`src/rtl/sync_fifo_if.sv`:
```
`default_nettype none
// +----------------------------------------------------------------------------+
// | sync_fifo_if : producer/consumer handshake bundle for sync_fifo.           |
// | FIFO_COUNT_EN adds the count_o occupancy signal.                           |
// | Rev 1.0                                                                    |
// +----------------------------------------------------------------------------+
interface sync_fifo_if #(
  parameter int WIDTH     = 8,
  parameter int PTR_WIDTH = 4
);
  logic             wr_en_i;
  logic [WIDTH-1:0] wdata_i;
  logic             full_o;
  logic             wr_error_o;
  logic             rd_en_i;
  logic [WIDTH-1:0] rdata_o;
  logic             empty_o;
  logic             rd_error_o;
`ifdef FIFO_COUNT_EN
  logic [PTR_WIDTH:0] count_o;

  modport slave (
    input  wr_en_i, wdata_i, rd_en_i,
    output full_o, wr_error_o, rdata_o, empty_o, rd_error_o, count_o
  );
  modport master (
    output wr_en_i, wdata_i, rd_en_i,
    input  full_o, wr_error_o, rdata_o, empty_o, rd_error_o, count_o
  );
`else
  modport slave (
    input  wr_en_i, wdata_i, rd_en_i,
    output full_o, wr_error_o, rdata_o, empty_o, rd_error_o
  );
  modport master (
    output wr_en_i, wdata_i, rd_en_i,
    input  full_o, wr_error_o, rdata_o, empty_o, rd_error_o
  );
`endif
endinterface
`default_nettype wire

```
`src/rtl/sync_fifo.sv`:
```
`default_nettype none
// +----------------------------------------------------------------------------+
// | sync_fifo : single-clock FIFO with registered read data and error pulses.  |
// | Optional macro FIFO_COUNT_EN exposes occupancy on count_o.                 |
// | Rev 1.0                                                                    |
// +----------------------------------------------------------------------------+
module sync_fifo #(
  parameter int DEPTH     = 16,
  parameter int WIDTH     = 8,
  parameter int PTR_WIDTH = 4
) (
  input  logic       clk_i,
  input  logic       rst_ni,
  sync_fifo_if.slave bus
);

  logic [PTR_WIDTH:0] wr_ptr_q, wr_ptr_d;
  logic [PTR_WIDTH:0] rd_ptr_q, rd_ptr_d;
  logic [WIDTH-1:0]   rdata_q, rdata_d;
  logic               wr_error_q, wr_error_d;
  logic               rd_error_q, rd_error_d;
  logic [WIDTH-1:0]   mem_q [DEPTH];

  logic empty;
  logic full;
  logic wr_accept;
  logic rd_accept;

  // MSB is the wrap toggle: equal lower bits with differing toggles means full
  assign empty = (wr_ptr_q == rd_ptr_q);
  assign full  = (wr_ptr_q[PTR_WIDTH] != rd_ptr_q[PTR_WIDTH]) &&
                 (wr_ptr_q[PTR_WIDTH-1:0] == rd_ptr_q[PTR_WIDTH-1:0]);

  always_comb begin
    wr_accept  = bus.wr_en_i && !full;
    rd_accept  = bus.rd_en_i && !empty;
    wr_ptr_d   = wr_ptr_q;
    rd_ptr_d   = rd_ptr_q;
    rdata_d    = rdata_q;
    wr_error_d = bus.wr_en_i && full;
    rd_error_d = bus.rd_en_i && empty;
    if (wr_accept) begin
      wr_ptr_d = wr_ptr_q + 1'b1;
    end
    if (rd_accept) begin
      rd_ptr_d = rd_ptr_q + 1'b1;
      rdata_d  = mem_q[rd_ptr_q[PTR_WIDTH-1:0]];
    end
  end

  always_ff @(posedge clk_i or negedge rst_ni) begin
    if (!rst_ni) begin
      wr_ptr_q   <= '0;
      rd_ptr_q   <= '0;
      rdata_q    <= '0;
      wr_error_q <= 1'b0;
      rd_error_q <= 1'b0;
    end else begin
      wr_ptr_q   <= wr_ptr_d;
      rd_ptr_q   <= rd_ptr_d;
      rdata_q    <= rdata_d;
      wr_error_q <= wr_error_d;
      rd_error_q <= rd_error_d;
    end
  end

  // Storage is deliberately left out of reset
  always_ff @(posedge clk_i) begin
    if (wr_accept) begin
      mem_q[wr_ptr_q[PTR_WIDTH-1:0]] <= bus.wdata_i;
    end
  end

  assign bus.full_o     = full;
  assign bus.empty_o    = empty;
  assign bus.rdata_o    = rdata_q;
  assign bus.wr_error_o = wr_error_q;
  assign bus.rd_error_o = rd_error_q;

`ifdef FIFO_COUNT_EN
  assign bus.count_o = wr_ptr_q - rd_ptr_q;
`endif

endmodule
`default_nettype wire

```
`src/flat_wrapper.sv`:
```
// flat-port wrapper written by rule: the top's interface ports become plain ports
module sync_fifo_flat 
#(
  parameter int DEPTH     = 16,
  parameter int WIDTH     = 8,
  parameter int PTR_WIDTH = 4
)
  (clk_i, rst_ni, bus_wr_en_i, bus_wdata_i, bus_rd_en_i, bus_full_o, bus_wr_error_o, bus_rdata_o, bus_empty_o, bus_rd_error_o);
  sync_fifo_if #(.WIDTH(WIDTH), .PTR_WIDTH(PTR_WIDTH)) bus_i ();
  input  logic clk_i;
  input  logic rst_ni;
  input wire logic [$bits(bus_i.wr_en_i)-1:0] bus_wr_en_i;
  input wire logic [$bits(bus_i.wdata_i)-1:0] bus_wdata_i;
  input wire logic [$bits(bus_i.rd_en_i)-1:0] bus_rd_en_i;
  output wire logic [$bits(bus_i.full_o)-1:0] bus_full_o;
  output wire logic [$bits(bus_i.wr_error_o)-1:0] bus_wr_error_o;
  output wire logic [$bits(bus_i.rdata_o)-1:0] bus_rdata_o;
  output wire logic [$bits(bus_i.empty_o)-1:0] bus_empty_o;
  output wire logic [$bits(bus_i.rd_error_o)-1:0] bus_rd_error_o;
  assign bus_i.wr_en_i = bus_wr_en_i;
  assign bus_i.wdata_i = bus_wdata_i;
  assign bus_i.rd_en_i = bus_rd_en_i;
  assign bus_full_o = bus_i.full_o;
  assign bus_wr_error_o = bus_i.wr_error_o;
  assign bus_rdata_o = bus_i.rdata_o;
  assign bus_empty_o = bus_i.empty_o;
  assign bus_rd_error_o = bus_i.rd_error_o;
  sync_fifo #(.DEPTH(DEPTH), .WIDTH(WIDTH), .PTR_WIDTH(PTR_WIDTH)) u_core (.clk_i(clk_i), .rst_ni(rst_ni), .bus(bus_i));
endmodule
```
`config.mk`:
```
export PLATFORM = asap7
export DESIGN_NAME = sync_fifo_flat
export DESIGN_NICKNAME = d
export VERILOG_FILES = /design/src/rtl/sync_fifo_if.sv /design/src/rtl/sync_fifo.sv /design/src/flat_wrapper.sv
export SDC_FILE = /design/constraint.sdc
export NUM_CORES = 1
export LEC_CHECK = 0
export ABC_AREA = 1
export BUFFER_PORTS_ARGS = -buffer_cell BUFx2_ASAP7_75t_R
export CORE_MARGIN = 1.2
export CORE_UTILIZATION = 45
export CORNER = BC
export DETAILED_ROUTE_END_ITERATION = 10
export HOLD_SLACK_MARGIN = 10.0
export SLEW_MARGIN = 20
export SYNTH_ARGS = -nofsm -noshare
export SYNTH_HDL_FRONTEND = slang
export SYNTH_SLANG_ARGS = --single-unit
```
`constraint.sdc`:
```
# times in ps, capacitances in fF
create_clock -name clk_i -period 470 [get_ports clk_i]
set_input_delay 117.5 -clock clk_i [delete_from_list [all_inputs] [get_ports clk_i]]
set_output_delay 117.5 -clock clk_i [all_outputs]
set_load 1 [all_outputs]
```
Word-level counts from Yosys, hierarchy flattened
Memories as Yosys holds them, arrays and structs flattened. A register that Yosys moved wholly into a read port is not among the register bits.
Index checks and enable logic that the tools add are counted.
{"block": "classes", "add_sub_neg": 2, "n_eq_ne": 3, "n_mux": 2, "reduce_logical": 8}
{"op": "$add A5 B1 Y5 const B", "n": 2}
{"op": "$eq A5 B5 Y1", "n": 1}
{"op": "$logic_and A1 B1 Y1", "n": 5}
{"op": "$eq A4 B4 Y1", "n": 1}
{"op": "$logic_not A1 Y1", "n": 3}
{"op": "$mux W1", "n": 2}
{"op": "$ne A1 B1 Y1", "n": 1}
{"block": "word_totals", "regBits": 12, "ramBits": 128, "input_bits": 12, "word_cells": 20, "n_memories": 1}
{"memory": "u_core.mem_q", "words": 16, "width": 8, "read_ports": 1, "rd_ports_with_merged_regs": 1, "write_ports": 1, "line": "sync_fifo.sv:22", "text": "logic [WIDTH-1:0] mem_q [DEPTH];"}

Logic depth before layout (Yosys ltp)
Gate-level depths: netlist (run 1).
{"block": "depth", "depth_word": 6, "depth_mapped": 11, "ltp_nobuf": 8}

Worst setup path after synthesis (run 1)
Ideal clock, no wire load.
{"block": "synth_path", "kind": "register to output", "from": "reg u_core.rd_ptr_q[2]", "to": "out bus_full_o", "arrival_ps": 118.9, "required_time_ps": 352.5, "setup_slack_ps": 233.6, "stages_incl_launch_ff": 7, "cell_sequence": "DFFASRHQNx1 > BUFx4f > XNOR2x1 > NAND2x1 > NOR2x1 > NAND2x1 > INVx1"}
{"block": "synth_via", "elab_chain_len": 2}
{"item": "start: declaration", "line": "sync_fifo.sv:18", "text": "logic [PTR_WIDTH:0] rd_ptr_q, rd_ptr_d;"}
{"item": "start signal: assignment", "line": "sync_fifo.sv:60", "text": "rd_ptr_q <= rd_ptr_d;"}
{"item": "$eq A4 B4 Y1", "line": "sync_fifo.sv:32", "text": "(wr_ptr_q[PTR_WIDTH-1:0] == rd_ptr_q[PTR_WIDTH-1:0]);"}
{"item": "$logic_and A1 B1 Y1", "line": "sync_fifo.sv:31", "text": "assign full = (wr_ptr_q[PTR_WIDTH] != rd_ptr_q[PTR_WIDTH]) &&"}
{"item": "end: declaration", "line": "flat_wrapper.sv:15", "text": "output wire logic [$bits(bus_i.full_o)-1:0] bus_full_o;"}
Every way passes these cells.

Worst setup path in the final report (run 1)
{"block": "layout_path", "from": "reg u_core.rd_ptr_q[1]", "to": "out bus_empty_o"}
{"block": "layout_via", "elab_chain_len": 1}
{"item": "$eq A5 B5 Y1", "line": "sync_fifo.sv:30", "text": "assign empty = (wr_ptr_q == rd_ptr_q);"}
{"item": "end: declaration", "line": "flat_wrapper.sv:18", "text": "output wire logic [$bits(bus_i.empty_o)-1:0] bus_empty_o;"}
Every way passes these cells.

==> qor.txt, run 1 <==
run status: complete, no violations
slew margin rel.: 42.2%
setup total negative slack: 0 ps
crit path capture type: output pin
M3 WL: 1310 um
TritonCTS clock tree: done
Worst Hold End: u_core.mem_q[12][0]
unrepaired setup endpoints after global routing: false
Die Area: 398 um2
Worst-path clk slew: 14 ps
Mapped Area: 139 um2
Clock Tree Buf Depth: 2
Tmin final: 360 ps
R2R Path Start: u_core.rd_ptr_q[1]
GRT M2 Usage: 21.9%
Worst R2R Setup Slack: 139 ps
crit path cell chain: XOR2x2 -> NOR2x1 -> NAND2x1 -> NOR2x1 -> BUFx2
clock sink total: 148
CP max-delay cell: DFFASRHQNx1
initial drt markers: 130
Final HPWL DP: 1780 um
CP peak stage delay: 88 ps
Inserted Diodes: 0
WP data arrival: 243 ps
syn_area_per_cell: 0.128 um2
largest net degree at the start of global routing: 61
Final Wtd Congestion: 0.549
MaxCap Viol Count: 0
Slew @ Worst Pin: 185 ps
DRC: 0
final slew viol count: 0
Setup Buffers After CTS: 0
Synth Register Bits: 148
Site Rows: 64
drt first pass iters: 4
Leak Pwr: 0.0828 uW
Worst Skew: 5.01 ps
Tcrit/Tclk final: 76.6%
CTS buffer count: 17
placed insts: 1,186
sequential fraction of the synthesis area: 32.4%
Vias per Instance: 6.88
most used cell, CP: NOR2x1
CP startpoint kind: flop
vias in the first global route: 7,432
Final Non-Filler Cells: 1,218
first-pass GRT wire length: 4140 um
Setup-failing EPs final: 0
I/O Pins: 24
Die Wd: 19.9 um
Area Overhead vs Synth: 3.58%
fmax: 2.78 GHz
Max Fanout on Critical Path: 12
M3 GRT Util: 16.6%
post-synthesis cell count: 1,086
Pwr Density: 20,900 mW/mm2
WHS Path Cells: 3
hold path start: u_core.mem_q[12][0]
WL M2: 1190 um
Critical Path RT: 353 ps
nets: 1,089
R2R depth: 8
htree depth: 4
Resized cells post-CTS: 0
Final Hold Fails: 0
wire per inst: 2.23 um
hold crit path type: reg -> reg
Starting Density: 45.8%
layout cell share with drive strength beyond 1: 10.6%
drt total wl: 2720 um
crit path kind: reg -> out
Syn. warnings: 1
PortBufs: 23
M4 Track Usage GR: 1.79%
grt peak-use layer: M2
hold buffers post-CTS: 0
via count: 8,382
Remaining Overflow, GRT: 0
remaining antenna violation count: 0
die span in y: 19.9 um
Synth cell types: 25
worst skew pair latency: 64 ps
all-layer global routing usage: 8.55%
R2R Path End: u_core.mem_q[5][2]
CORE AREA: 302 um2
Peak VDD IR: 4760 uV
M4 wire length: 192 um
CTS root buf: BUFx4
==> Yosys cell counts <==
master | instances | area (um2)
NAND2x1 | 233 | 20.4
INVx1 | 163 | 7.13
OAI21x1 | 145 | 16.9
DFFHQNx1 | 128 | 37.3
NAND3x1 | 128 | 20.5
BUFx2 | 53 | 3.86
AOI21x1 | 50 | 5.83
NOR2x1 | 47 | 4.11
AND2x2 | 35 | 3.06
DFFASRHQNx1 | 20 | 7.58
AO21x1 | 19 | 1.66
AOI22x1 | 10 | 1.46
BUFx6f | 10 | 1.46
BUFx12f | 9 | 2.36
BUFx3 | 9 | 0.787
XOR2x2 | 9 | 1.44
AOI211x1 | 4 | 0.700
NOR3x1 | 4 | 0.642
XNOR2x1 | 4 | 0.700
BUFx4 | 1 | 0.102
BUFx4f | 1 | 0.117
INVx3 | 1 | 0.0729
NAND2x2 | 1 | 0.146
TIEHIx1 | 1 | 0.0437
XNOR2x2 | 1 | 0.160
==> kinds of logic (layout without fill, tap and decap cells) <==
group           after synthesis  in the layout  share of synthesized area [%]
simple gates                448            448                           35.3
buf+inv                     247            232                           11.5
compound gates              228            228                           19.2
flops                       148            148                           32.4
xor+xnor                     14             14                           1.66
other cells                   1             20                         0.0316
==> cell type report <==
cell class	instances	area [um2]
Tie cell	20	0.875
Tap cell	128	3.73
Sequential cell	148	44.9
Clock inverter	9	0.948
Multi-Input combinational cell	690	77.7
Inverter	164	7.20
Clock buffer	23	5.03
Timing Repair Buffer	36	3.11
Fill cell	1563	159
==> through the flow <==
step / hold slack (ps) / setup slack, ps / util, % / power (uW) / area (um2)
after floorplan: 39.8 / 234 / - / 2370 / 139
after global placement: 40.6 / 142 / 45.5 / 2480 / 138
after detailed placement: 41.4 / 140 / 45.5 / 2490 / 138
after CTS: 41.8 / 108 / 47.5 / 3010 / 144
after global routing: 43.4 / 98.7 / 47.5 / 3110 / 144
final: 41.4 / 110 / 47.5 / 3000 / 144
==> power by group <==
| group | leakage, uW | internal, uW | switching (uW) | total [uW] |
|---|---|---|---|---|
| clock network | 0.00560 | 316 | 218 | 534 |
| registers | 0.0227 | 868 | 108 | 977 |
| logic | 0.0546 | 481 | 1010 | 1490 |
==> sequential cells by signal, indices dropped and copies added (netlist names) <==
signal                 flops
u_core.bus.rd_error_o      1
u_core.bus.rdata_o         8
u_core.bus.wr_error_o      1
u_core.mem_q             128
u_core.rd_ptr_q            5
u_core.wr_ptr_q            5
==> how the worst max path moves through the flow <==
stage                    endpoint  slack, ps                from  cells past startpoint
2_1_floorplan          bus_full_o        234  u_core.rd_ptr_q[2]                      6
3_3_place_gp   u_core.mem_q[3][2]        142         bus_wr_en_i                      7
3_5_place_dp   u_core.mem_q[2][2]        140  u_core.rd_ptr_q[1]                      8
4_1_cts               bus_empty_o        108  u_core.rd_ptr_q[1]                      5
5_1_grt               bus_empty_o         99  u_core.rd_ptr_q[1]                      5
6_report              bus_empty_o        110  u_core.rd_ptr_q[1]                      5
==> routing by layer <==
layer	vias to the layer above	part of all wire [%]
M1	3352	-
M2	4666	44
M3	332	48
M4	32	7.1
M5	0	0.96
M6	0	0
M7	-	0
==> cell usage in the layout, fill, tap and decap left out, types with 4 or more instances in the layout <==
| cell | count |
|---|---|
| OAI21x1 | 145 |
| AOI21x1 | 50 |
| NAND2x1 | 233 |
| INVx1 | 163 |
| XNOR2x1 | 4 |
| DFFHQNx1 | 128 |
| NOR2x1 | 47 |
| XOR2x2 | 9 |
| TIEHIx1 | 20 |
| INVx6 | 5 |
| BUFx2 | 23 |
| AND2x2 | 35 |
| AOI211x1 | 4 |
| NOR3x1 | 4 |
| BUFx10 | 16 |
| AO21x1 | 19 |
| NAND3x1 | 128 |
| DFFASRHQNx1 | 20 |
| BUFx6f | 5 |
| AOI22x1 | 10 |
| BUFx3 | 8 |
==> critical path, delay by kind of cell, from the launching register on <==
kind,cells,cell delay [ps]
flops,1,88
xor+xnor,1,40
simple gates,3,33
buf+inv,1,16
Power figures use the tool's default switching activity.
==> run 2, diff against run 1 <==
==> constraint.sdc (replaced) <==
# times in ps, capacitances in fF
create_clock -name clk_i -period 340 [get_ports clk_i]
set_input_delay 85 -clock clk_i [delete_from_list [all_inputs] [get_ports clk_i]]
set_output_delay 85 -clock clk_i [all_outputs]
set_load 1 [all_outputs]
==> run 2 against run 1 <==
- sequential share of layout area fell by 0.51 points
- die area did not move
- hold slack got worse by 15 ps
- register-to-register slack worse by 82 ps
- setup slack lost 95 ps
- critical endpoint unchanged
- largest cell class unchanged
- global-route usage rose by 0.19 points
- design area up 1.7%
- routed wire length rose by 2.4%
- non-clock buffer count is 13 higher
- final cell count grew 1.1%
- critical path type unchanged
==> qor.txt, run 2 (synthesis results as in run 1) <==
run status: complete, no violations
utilization after layout: 48.3% (+0.79 points)
Worst-path clk slew: 15 ps (about the same)
Max Fanout on Critical Path: 17 (+5)
initial drt markers: 125 (-3.8%)
Pwr Density: 29,400 mW/mm2 (+41%)
DRC: 0 (unchanged)
placed insts: 1,199 (+1.1%)
die span in y: 19.9 um (unchanged)
TritonCTS clock tree: done
via count: 8,441 (+0.70%)
Peak VDD IR: 7150 uV (+50%)
nets: 1,102 (+1.2%)
remaining antenna violation count: 0 (unchanged)
Critical Path RT: 255 ps (-97 ps)
most frequent cells in the layout: NAND2x1, INVx1, OAI21x1
Tmin final: 325 ps
Slew @ Worst Pin: 121 ps (-63.5 ps)
Final Hold Fails: 0 (unchanged)
Worst Skew: 4.93 ps (-0.0844 ps)
instance count on the critical path: 6 (+1)
filler cell count: 1,603 (+2.6%)
most used cell, CP: NOR2x1
Final HPWL DP: 1880 um (+5.6%)
first-pass GRT wire length: 4200 um (+1.5%)
crit path cell chain: BUFx3 -> XOR2x2 -> NOR2x1 -> NAND2x1 -> NOR2x1 -> BUFx2
wire per inst: 2.26 um (+1.3%)
most common cell after layout, fill and taps aside: NAND2x1
Final Wtd Congestion: 0.552 (+0.55%)
CTS buffer count: 17 (unchanged)
hold crit path type: in -> async
slew margin rel.: 62.1% (+20 points)
WP data arrival: 240 ps (-3 ps)
R2R depth: 8 (unchanged)
R2R Path End: u_core.mem_q[9][1]
drt first pass iters: 3 (-1)
R2R Path Start: u_core.wr_ptr_q[3]
final slew viol count: 0 (unchanged)
CP max-delay cell: DFFASRHQNx1
Clock Tree Buf Depth: 2 (unchanged)
WL M2: 1260 um (+5.6%)
Die Wd: 19.9 um (unchanged)
CP startpoint kind: flop
crit path kind: reg -> out
top sig layer: M5
MaxCap Viol Count: 0 (unchanged)
CP Buf/Inv Count: 2 (+1)
M4 wire length: 180 um (-6.3%)
delay-heaviest family, CP: buffers and inverters
I/O Pins: 24 (unchanged)
Site Rows: 64 (unchanged)
vias in the first global route: 7,399 (-0.44%)
crit path capture type: output pin
CTS root buf: BUFx4
largest net degree at the start of global routing: 39 (-36%)
CORE AREA: 302 um2 (unchanged)
layout cell share with drive strength beyond 1: 11.6% (+1.1 points)
max FFs per register: 128 (unchanged)
drt total wl: 2790 um (+2.4%)
Worst R2R Setup Slack: 57 ps (-82 ps)
Area Overhead vs Synth: 5.29%
Setup Buffers After CTS: 0 (unchanged)
Vias per Instance: 6.86 (-0.36%)
M3 WL: 1310 um (+0.54%)
Resized cells post-CTS: 0 (unchanged)
PortBufs: 23 (unchanged)
fmax: 3.08 GHz
Setup-failing EPs final: 0 (unchanged)
Starting Density: 45.8% (unchanged)
all-layer global routing usage: 8.74% (+0.19 points)
Die Area: 398 um2 (unchanged)
Remaining Overflow, GRT: 0 (unchanged)
Inserted Diodes: 0 (unchanged)
clock sink total: 148 (unchanged)
setup total negative slack: 0 ps (unchanged)
CP peak stage delay: 49 ps (-39 ps)
unrepaired setup endpoints after global routing: false
htree depth: 4 (unchanged)
hold buffers post-CTS: 0 (unchanged)
worst skew pair latency: 64 ps (about the same)
Final Non-Filler Cells: 1,231 (+1.1%)
Tcrit/Tclk final: 95.6%
Leak Pwr: 0.0851 uW (+2.8%)
==> run 2: cell types whose count changed in the layout (fill, tap and decap cells not counted), sizes merged <==
| cell | before | now |
|---|---|---|
| INV | 173 | 168 |
| BUF | 59 | 77 |
==> run 2: routing by layer <==
layer	track usage [%]	vias up
M7	0	-
M6	0	0
M5	1.45	0
M4	1.82	25
M3	16.6	291
M2	22.7	4748
M1	-	3377
==> run 2: worst max-delay path by stage <==
stage                                   from                  end  slack [ps]
after floorplan           u_core.wr_ptr_q[2]   u_core.mem_q[7][0]         130
after global placement    u_core.wr_ptr_q[3]  u_core.mem_q[11][4]          73
after detailed placement  u_core.wr_ptr_q[3]  u_core.mem_q[11][1]          73
after CTS                 u_core.rd_ptr_q[2]          bus_empty_o          14
after global routing      u_core.rd_ptr_q[2]          bus_empty_o           7
final                     u_core.rd_ptr_q[2]          bus_empty_o          15
==> run 2: final cells by class <==
class                           count  area, um2  area share [%]
Clock buffer                       28       6.79            4.66
Inverter                          164       7.20            4.94
Timing Repair Buffer               49       4.30            2.95
Multi-Input combinational cell    690       77.7            53.3
Clock inverter                      4      0.365           0.250
Tap cell                          128       3.73            2.56
Sequential cell                   148       44.9            30.8
Tie cell                           20      0.875           0.600
==> run 2: per-stage QoR <==
stage / worst slack [ps] / hold WS [ps] / power, uW / area (um2)
global route: 7.32 / 25.9 / 4440 / 146
floorplan: 130 / 39.8 / 3280 / 139
CTS: 13.6 / 27.6 / 4310 / 146
detailed placement: 73.4 / 41.6 / 3460 / 139
global placement: 73.2 / 41.1 / 3450 / 139
finish: 15.1 / 26.8 / 4290 / 146
==> run 2: where the power goes <==
part	leakage, uW	total [uW]	internal [uW]	switching [uW]
logic	0.0555	2090	676	1420
registers	0.0227	1330	1200	132
clock network	0.00693	867	580	287
total	0.0851	4290	2460	1840
==> run 2: worst reg2reg max path, stage delays in order (launching register included) <==
cell and delay [ps]:
DFFASRHQNx1 64, XNOR2x1 24, NAND2x1 12, NOR2x1 14
AOI21x1 19, BUFx6f 29, BUFx6f 57, NAND3x1 39
NAND2x1 13
